==> config.mk <==
export PLATFORM = asap7
export DESIGN_NAME = pipeline_hazard_ctrl
export DESIGN_NICKNAME = d
export VERILOG_FILES = /design/src/rtl/pipeline_hazard_ctrl.sv
export SDC_FILE = /design/constraint.sdc
export NUM_CORES = 1
export LEC_CHECK = 0
export ABC_AREA = 1
export BUFFER_PORTS_ARGS = -buffer_cell BUFx2_ASAP7_75t_R
export CORE_ASPECT_RATIO = 2
export CORE_MARGIN = 2.5
export CORE_UTILIZATION = 35
export CORNER = BC
export CTS_CLUSTER_SIZE = 14
export DETAILED_ROUTE_END_ITERATION = 8
export GPL_TIMING_DRIVEN = 1
export PLACE_DENSITY = 0.61
export SLEW_MARGIN = 20
export SYNTH_ARGS = -nofsm -noshare
export SYNTH_HDL_FRONTEND = slang
export SYNTH_SLANG_ARGS = --single-unit
==> constraint.sdc <==
# times in ps, capacitances in fF
create_clock -name clock -period 300 [get_ports clock]
set_clock_uncertainty 20 [all_clocks]
set_input_delay 45 -clock clock [delete_from_list [all_inputs] [get_ports clock]]
set_output_delay 45 -clock clock [all_outputs]
set_load 10 [all_outputs]
==> src/rtl/pipeline_hazard_ctrl.sv <==
// Stall/flush sequencer for the 5-stage RV32 pipeline: load-use bubbles, EX redirects,
// I/D-memory busywait stalls, plus saturating stall/flush performance counters.
module pipeline_hazard_ctrl #(
   parameter int unsigned LU_BUBBLES = 1,
   parameter int unsigned CNT_W      = 32,
   parameter int unsigned RA_W       = 5
) (
   input  logic             clock,
   input  logic             reset,
   input  logic [RA_W-1:0]  id_rs1,
   input  logic [RA_W-1:0]  id_rs2,
   input  logic             id_use_rs1,
   input  logic             id_use_rs2,
   input  logic [RA_W-1:0]  ex_rd,
   input  logic             ex_mem_read,
   input  logic             ex_write_en,
   input  logic             ex_redirect,
   input  logic             imem_busywait,
   input  logic             dmem_busywait,
   output logic             pc_en,
   output logic             pr1_en,
   output logic             pr1_flush,
   output logic             pr2_en,
   output logic             pr2_flush,
   output logic             pr3_en,
   output logic             pr4_en,
   output logic [CNT_W-1:0] stall_cycles,
   output logic [CNT_W-1:0] flush_events
);

   typedef enum logic [1:0] {
      RUN,
      LU_STALL,
      REDIR_WAIT
   } state_t;

   state_t     state, state_nxt;
   logic [2:0] bub_cnt, bub_cnt_nxt;
   logic       hazard;
   logic       redirect_taken;

   assign hazard = ex_mem_read && ex_write_en && (ex_rd != '0) &&
                   ((id_use_rs1 && (id_rs1 == ex_rd)) || (id_use_rs2 && (id_rs2 == ex_rd)));

   // NOTE: every output and next-state value gets a default first, so no path infers a latch.
   always_comb begin
      pc_en          = 1'b1;
      pr1_en         = 1'b1;
      pr1_flush      = 1'b0;
      pr2_en         = 1'b1;
      pr2_flush      = 1'b0;
      pr3_en         = 1'b1;
      pr4_en         = 1'b1;
      state_nxt      = state;
      bub_cnt_nxt    = bub_cnt;
      redirect_taken = 1'b0;

      if (reset) begin
         pc_en       = 1'b0;
         pr1_flush   = 1'b1;
         pr2_flush   = 1'b1;
         state_nxt   = RUN;
         bub_cnt_nxt = '0;
      end else if (dmem_busywait) begin
         // Whole pipe freezes; state and bubble count hold.
         pc_en  = 1'b0;
         pr1_en = 1'b0;
         pr2_en = 1'b0;
         pr3_en = 1'b0;
         pr4_en = 1'b0;
      end else begin
         unique case (state)
            RUN: begin
               if (ex_redirect) begin
                  // ID holds a wrong-path instruction, so a coincident hazard is moot.
                  pr1_flush      = 1'b1;
                  pr2_flush      = 1'b1;
                  redirect_taken = 1'b1;
                  if (imem_busywait) state_nxt = REDIR_WAIT;
               end else if (hazard) begin
                  pc_en     = 1'b0;
                  pr1_en    = 1'b0;
                  pr2_flush = 1'b1;
                  if (LU_BUBBLES > 1) begin
                     state_nxt   = LU_STALL;
                     bub_cnt_nxt = 3'(LU_BUBBLES - 1);
                  end
               end else if (imem_busywait) begin
                  pc_en     = 1'b0;
                  pr1_flush = 1'b1;
               end
            end
            LU_STALL: begin
               pc_en     = 1'b0;
               pr1_en    = 1'b0;
               pr2_flush = 1'b1;
               if (bub_cnt == 3'd1) begin
                  state_nxt   = RUN;
                  bub_cnt_nxt = '0;
               end else begin
                  bub_cnt_nxt = bub_cnt - 3'd1;
               end
            end
            REDIR_WAIT: begin
               if (imem_busywait) begin
                  pc_en     = 1'b0;
                  pr1_flush = 1'b1;
                  pr2_flush = 1'b1;
               end else begin
                  state_nxt = RUN;
               end
            end
            default: state_nxt = RUN;
         endcase
      end
   end

   // NOTE: sequential state uses non-blocking assignments only; reset is synchronous.
   always_ff @(posedge clock) begin
      if (reset) begin
         state   <= RUN;
         bub_cnt <= '0;
      end else begin
         state   <= state_nxt;
         bub_cnt <= bub_cnt_nxt;
      end
   end

   // Counters saturate rather than wrap.
   always_ff @(posedge clock) begin
      if (reset) begin
         stall_cycles <= '0;
         flush_events <= '0;
      end else begin
         if (!pc_en && (stall_cycles != '1)) stall_cycles <= stall_cycles + 1'b1;
         if (redirect_taken && (flush_events != '1)) flush_events <= flush_events + 1'b1;
      end
   end

endmodule

==> results of run 1 <==
## per-layer routing
metal  global-route usage  wire (µm)  up-vias
M1                      -          -     1962
M2                0.08231        451     2509
M3                 0.1248        893      186
M4                0.02628        147       60
M5                0.02331         96        0
M6                      0          0        0
M7                      0          0        -
## registers in the layout, indices dropped and copies added, names as in the netlist
signal and cells:
flush_events 32, stall_cycles 32, state 1
## cell families after synthesis
group                     count (synthesis)  share of synthesized area
DFF                                      65                     0.2839
and+or+nand+nor                         245                     0.3627
buffers and inverters                   102                    0.08714
AOI/OAI and AO/OA                       113                     0.1869
xor gates and xnor gates                 33                    0.07927
## per-stage QoR
step | util | cell area (µm²) | hold slack [ps]
3_5_place_dp | 0.4127 | 76.89 | 16.35
3_3_place_gp | 0.4127 | 76.89 | 16.51
2_1_floorplan | - | 66.76 | 15.16
5_1_grt | 0.4246 | 79.11 | 1.301
6_report | 0.4246 | 79.11 | 4.424
4_1_cts | 0.4230 | 78.82 | 2.654
## cells in the mapped netlist (all sizes together)
library cell / count / area share
AND2: 20 / 0.026
AND3: 19 / 0.025
AND4: 9 / 0.015
AND5: 1 / 0.0017
AO21: 19 / 0.025
AOI21: 48 / 0.084
AOI211: 1 / 0.0026
AOI22: 1 / 0.0022
BUF: 17 / 0.027
DFFHQN: 65 / 0.28
INV: 85 / 0.060
NAND2: 92 / 0.12
NAND3: 12 / 0.035
NOR2: 78 / 0.11
NOR3: 7 / 0.019
OA21: 16 / 0.024
OA211: 1 / 0.0017
OAI21: 27 / 0.047
OR2: 1 / 0.0013
OR3: 2 / 0.0026
OR4: 4 / 0.0061
XNOR2: 5 / 0.012
XOR2: 28 / 0.067
## critical path, cell delays in order, from the launching register on
cell	delay, ps
DFFHQNx1	48
NOR2x2	19
NAND2x2	20
NOR3x2	18
NAND3x2	22
NOR2x2	21
NAND3x2	21
NAND2x2	16
BUFx4f	26
XOR2x2	25
NOR2x1	7
## power by group through the flow
stage / combinational [mW] / sequential [mW] / clock, mW
finish: 0.108 / 0.334 / 0.263
global route: 0.113 / 0.334 / 0.276
CTS: 0.109 / 0.334 / 0.268
detailed placement: 0.109 / 0.346 / 0
global placement: 0.108 / 0.346 / 0
floorplan: 0.0895 / 0.346 / 0
## final cells by class
| type | instances | area [µm²] |
|---|---|---|
| clock inverters | 1 | 0.07290 |
| multi-input cells | 391 | 41.99 |
| clock buffers | 13 | 1.706 |
| well taps | 142 | 4.141 |
| inverters | 85 | 3.995 |
| repair buffers | 110 | 8.252 |
| fillers | 1012 | 107.2 |
| flip-flops and latches | 65 | 18.95 |
## worst max-delay path by stage
stage                             endpoint  slack (ps)  cells after the start
final                      stall_cycles[0]          19                     10
after global routing      stall_cycles[28]           7                     11
after floorplan            stall_cycles[3]          20                     10
after CTS                  stall_cycles[0]           6                     10
after global placement     stall_cycles[0]           9                     10
after detailed placement   stall_cycles[0]           6                     10
## what timing repair did
| action | in CTS | in global routing |
|---|---|---|
| endpoints found under the hold margin | 3 | 0 |
| hold buffers | 2 | 0 |
| setup buffers | 0 | 3 |
| setup endpoints to repair | 0 | 4 |
| gates resized for setup | 0 | 1 |
## cells in the final DEF (no fill, tap or decap), types with 6 or more instances in the layout
cell,count
AND2x2,20
AND3x1,19
AO21x1,19
AOI21x1,48
BUFx2,96
BUFx3,13
BUFx4,9
DFFHQNx1,65
INVx1,72
INVx2,12
NAND2x1,89
NAND3x1,9
NOR2x1,71
NOR2x2,7
NOR3x1,6
OA21x2,16
OAI21x1,27
XOR2x2,28
==> impl_metrics.py, run 1 <==
metrics = {
    "sta": {
        "fmax_mhz": 3562,
        "setup_violations": 0,
        "final_max_slew_viol_count": 0,
        "timing_hold_violations_final": 0,
        "rsz0062_at_grt": "false",
        "worst_pin_slew_ps": 130.9,
        "finalCriticalPeriod_ps": 280.8,
        "relSlewSlack": 0.5911,
        "timing.final.ws_setup_ps": 19.24,
        "tns_ps": 0,
        "fin_crit_sh": 0.9359,
    },
    "global_route": {
        "grt_pass1_vias": 4828,
        "grt_use_total": 0.05346,
        "grt-ovfl-total": 0,
        "grt_max_degree": 36,
        "grt_pass1_wl_mm": 2.455,
    },
    "setup_path": {
        "reg2reg_depth": 10,
        "cp_max_fo": 16,
        "r2r-start": "stall_cycles[0]",
        "critPathRequiredTime_ps": 316,
        "regToRegSetupSlack_ps": 19,
        "startpoint": "stall_cycles[0]",
        "worstSetupPathType": "reg -> reg",
        "cp.arrival_ps": 297,
        "startpoint_type": "register",
        "cp-end-kind": "register",
        "r2r_end": "stall_cycles[0]",
    },
    "cts": {
        "clock-sinks": 65,
        "clk_pin_slew_ps": 18,
        "cts_buffers": 9,
        "cts_htree_levels": 3,
        "ctsRootBufferMaster": "BUFx4",
        "clock_latency_ps": 47,
        "cts_buffer_depth": 2,
        "cts_tree": "done",
    },
    "min_path": {
        "holdCritStartpoint": "dmem_busywait",
        "holdPathStages": 2,
        "whs_endpoint": "state[1]",
        "hold_class": "in -> reg",
    },
    "pwr": {
        "p_seq_frac": 0.473,
        "clkPwrFrac": 0.373,
        "power_density_nw_per_um2": 8912,
        "internal-power_mw": 0.5097,
        "ir_worst_vdd_v": 0.004338,
        "switching_share": 0.2770,
        "power_frac_comb": 0.153,
        "power.switching_mw": 0.1953,
        "p_leak_nw": 48.64,
        "finalPower_mw": 0.7050,
    },
    "yosys": {
        "yosysSeqAreaShare": 0.2839,
        "synth.avg_cell_area_um2": 0.1196,
        "yosys.cell_types.count": 33,
        "mappedNetlistArea_um2": 66.76,
        "synth-seq-cells": 65,
        "synthCells": 558,
        "syn_nets": 582,
        "yosysWarnings": 1,
    },
    "die": {
        "ios": 95,
        "die_x_um": 14.77,
        "die-height_um": 24.53,
        "core_area_um2": 186.3,
        "die_area_um2": 362.2,
        "rows": 71,
        "floorplan.initialDensity": 0.3583,
    },
    "placed_design": {
        "hpwlAfterDp_mm": 1.333,
        "portBuffers": 94,
        "dp.cells": 788,
        "gp_congestion": 0.5426,
        "pre_cts_slack_ps": 5.833,
    },
    "route": {
        "post_drt_wl_per_cell_um": 1.969,
        "vias": 4717,
        "avgViaCountPerCell": 5.845,
        "drt-total-wl_mm": 1.589,
        "detail_route.drc_violations": 0,
        "final_antenna_net_count": 0,
        "first_pass_iters": 4,
        "drt_iter0_drc": 30,
    },
    "final_layout": {
        "area_growth_pct": 18.50,
        "drive_above_1_share": 0.3414,
        "final_cells": 807,
        "nets": 686,
        "antenna_cells": 0,
    },
    "status": {
        "status": "complete, no violations",
    },
    "job": {
        "maxCapViolations": 0,
    },
}
No activity file was read; power rests on OpenSTA's default activity.
==> run 2: changes to the inputs <==
--- a/config.mk
+++ b/config.mk
@@ -8,9 +8,9 @@
 export ABC_AREA = 1
 export BUFFER_PORTS_ARGS = -buffer_cell BUFx2_ASAP7_75t_R
 export CORE_ASPECT_RATIO = 2
-export CORE_MARGIN = 2.5
 export CORE_UTILIZATION = 35
 export CORNER = BC
+export CTS_CLUSTER_DIAMETER = 40
 export CTS_CLUSTER_SIZE = 14
 export DETAILED_ROUTE_END_ITERATION = 8
 export GPL_TIMING_DRIVEN = 1
==> run 2 against run 1 <==
Worst hold slack gained 4.4 ps. Sequential power about the same. Combinational power about the same. Via count rose by 1.0%. Global-route usage grew 1.3 points. Clock-buffer cell count rose by 1. Critical path type unchanged. Highest routed layer unchanged.
==> impl_metrics.py, run 2 (synthesis gave the netlist of run 1 again) <==
metrics = {
    "placed_design": {
        "hpwlAfterDp_mm": 1.032,
        "gp_congestion": 0.5374,
        "pre_cts_slack_ps": 12.61,
        "portBuffers": 94,
    },
    "pwr": {
        "p_leak_nw": 49.49,
        "ir_worst_vdd_v": 0.003847,
        "power_density_nw_per_um2": 10410,
    },
    "sta": {
        "fmax_mhz": 3476,
        "fin_hold_ws_ps": 8.802,
        "setup_violations": 0,
        "timing.final.ws_setup_ps": 12.28,
        "finalCriticalPeriod_ps": 287.7,
        "rsz0062_at_grt": "false",
        "timing_hold_violations_final": 0,
        "relSlewSlack": 0.6043,
        "fin_crit_sh": 0.9591,
        "tns_ps": 0,
        "worst_pin_slew_ps": 126.6,
        "final_max_slew_viol_count": 0,
    },
    "route": {
        "drt-total-wl_mm": 1.337,
        "dr.max_layer_used": "M5",
        "m2Wirelength_um": 542,
        "first_pass_iters": 3,
        "wl_m3_um": 628,
        "drt_iter0_drc": 88,
        "post_drt_wl_per_cell_um": 1.653,
        "final_antenna_net_count": 0,
        "vias": 4764,
        "avgViaCountPerCell": 5.889,
        "wl_m4_um": 137,
        "detail_route.drc_violations": 0,
    },
    "final_layout": {
        "fillCellCount": 1033,
        "reg_top3": "flush_events (32), stall_cycles (32), state (1)",
        "area_growth_pct": 19.92,
        "drive_above_1_share": 0.3414,
        "antenna_cells": 0,
        "finish.utilization": 0.4237,
        "nets": 684,
        "layout_commonest_cell": "BUFx2",
        "final_cell_mix": "BUFx2 (96), NAND2x1 (89), INVx1 (72)",
    },
    "cts": {
        "clock_latency_ps": 49,
        "cts_buffers": 9,
        "cts_resized": 0,
        "clock-sinks": 65,
        "cts_buffer_depth": 2,
        "clk_pin_slew_ps": 20,
        "cts_htree_levels": 3,
        "cts_tree": "done",
        "ctsRootBufferMaster": "BUFx4",
    },
    "setup_path": {
        "endpoint": "stall_cycles[0]",
        "cpPeakStageDelay_ps": 49,
        "reg2reg_depth": 10,
        "crit_chain": "NOR2x2 -> NAND2x2 -> NOR3x2 -> NAND3x2 -> NOR2x2 -> NAND3x2 -> NAND2x2 -> BUFx3 -> XOR2x2 -> NOR2x1",
        "cp.arrival_ps": 306,
        "r2r-start": "stall_cycles[0]",
        "r2r_end": "stall_cycles[0]",
        "startpoint_type": "register",
        "regToRegSetupSlack_ps": 12,
        "crit_slowest_cell": "DFFHQNx1",
        "cp_max_fo": 14,
        "worstSetupPathType": "reg -> reg",
        "startpoint": "stall_cycles[0]",
        "critPathRequiredTime_ps": 318,
        "cp-end-kind": "register",
    },
    "global_route": {
        "grt_max_degree": 43,
        "grt-ovfl-total": 0,
        "grt_pass1_vias": 4555,
        "grt_pass1_wl_mm": 2.183,
        "grt_use_total": 0.06684,
    },
    "status": {
        "status": "complete, no violations",
    },
    "min_path": {
        "hold_class": "in -> reg",
        "holdCritStartpoint": "imem_busywait",
    },
    "die": {
        "floorplan.initialDensity": 0.3533,
        "ios": 95,
        "core_area_um2": 189.0,
        "die_x_um": 11.77,
        "die_area_um2": 253.3,
        "die-height_um": 21.53,
        "rows": 72,
    },
    "job": {
        "maxCapViolations": 0,
    },
}
run 2: area by class of cell:
cell class	count	area, µm²	share of cell area
Multi-Input combinational cell	391	41.99	0.5245
Sequential cell	65	18.95	0.2368
Timing Repair Buffer	108	8.048	0.1005
Tap cell	144	4.199	0.05245
Inverter	85	3.995	0.04990
Clock buffer	14	2.697	0.03369
Clock inverter	2	0.1750	0.002185
run 2: metrics by stage:
step / std cells / total power, mW / instance area (µm²)
after global placement: 790 / 0.4532 / 76.95
after CTS: 807 / 0.8377 / 79.90
after floorplan: 558 / 0.4350 / 66.76
final: 809 / 0.8332 / 80.06
after global routing: 809 / 0.8513 / 80.06
after detailed placement: 790 / 0.4535 / 76.95
run 2: worst min-delay path by stage:
| stage | end | slack [ps] | cells after the start |
|---|---|---|---|
| 2_1_floorplan | stall_cycles[10] | 15 | 1 |
| 3_3_place_gp | stall_cycles[10] | 16 | 1 |
| 3_5_place_dp | stall_cycles[10] | 16 | 1 |
| 4_1_cts | state[1] | 0.5 | 2 |
| 5_1_grt | state[1] | 6 | 3 |
| 6_report | state[1] | 9 | 3 |
run 2: what timing repair did:
item / in CTS / in global routing
hold buffers: 1 / 1
endpoints found under the setup margin: 0 / 1
setup buffers: 0 / 1
endpoints found under the hold margin: 1 / 1
run 2: where the power goes:
| group | internal, mW | switching, mW | total [mW] |
|---|---|---|---|
| logic | 0.0380 | 0.0695 | 0.108 |
| registers | 0.330 | 0.00352 | 0.333 |
| clock network | 0.253 | 0.140 | 0.393 |
| total | 0.621 | 0.213 | 0.833 |
run 2: layer usage:
layer  global-route usage  up-vias
M1                      -     1960
M7                      0        -
M4                0.02974       40
M6                      0        0
M5                0.01955        0
M2                 0.1519     2556
M3                 0.1270      208
run 2: critical path: cells and delay by family, from the launching register on:
family                 cells  cell delay [ps]
AND/OR/NAND/NOR            8              148
XOR/XNOR                   1               26
buffers and inverters      1               28
flip-flops                 1               49
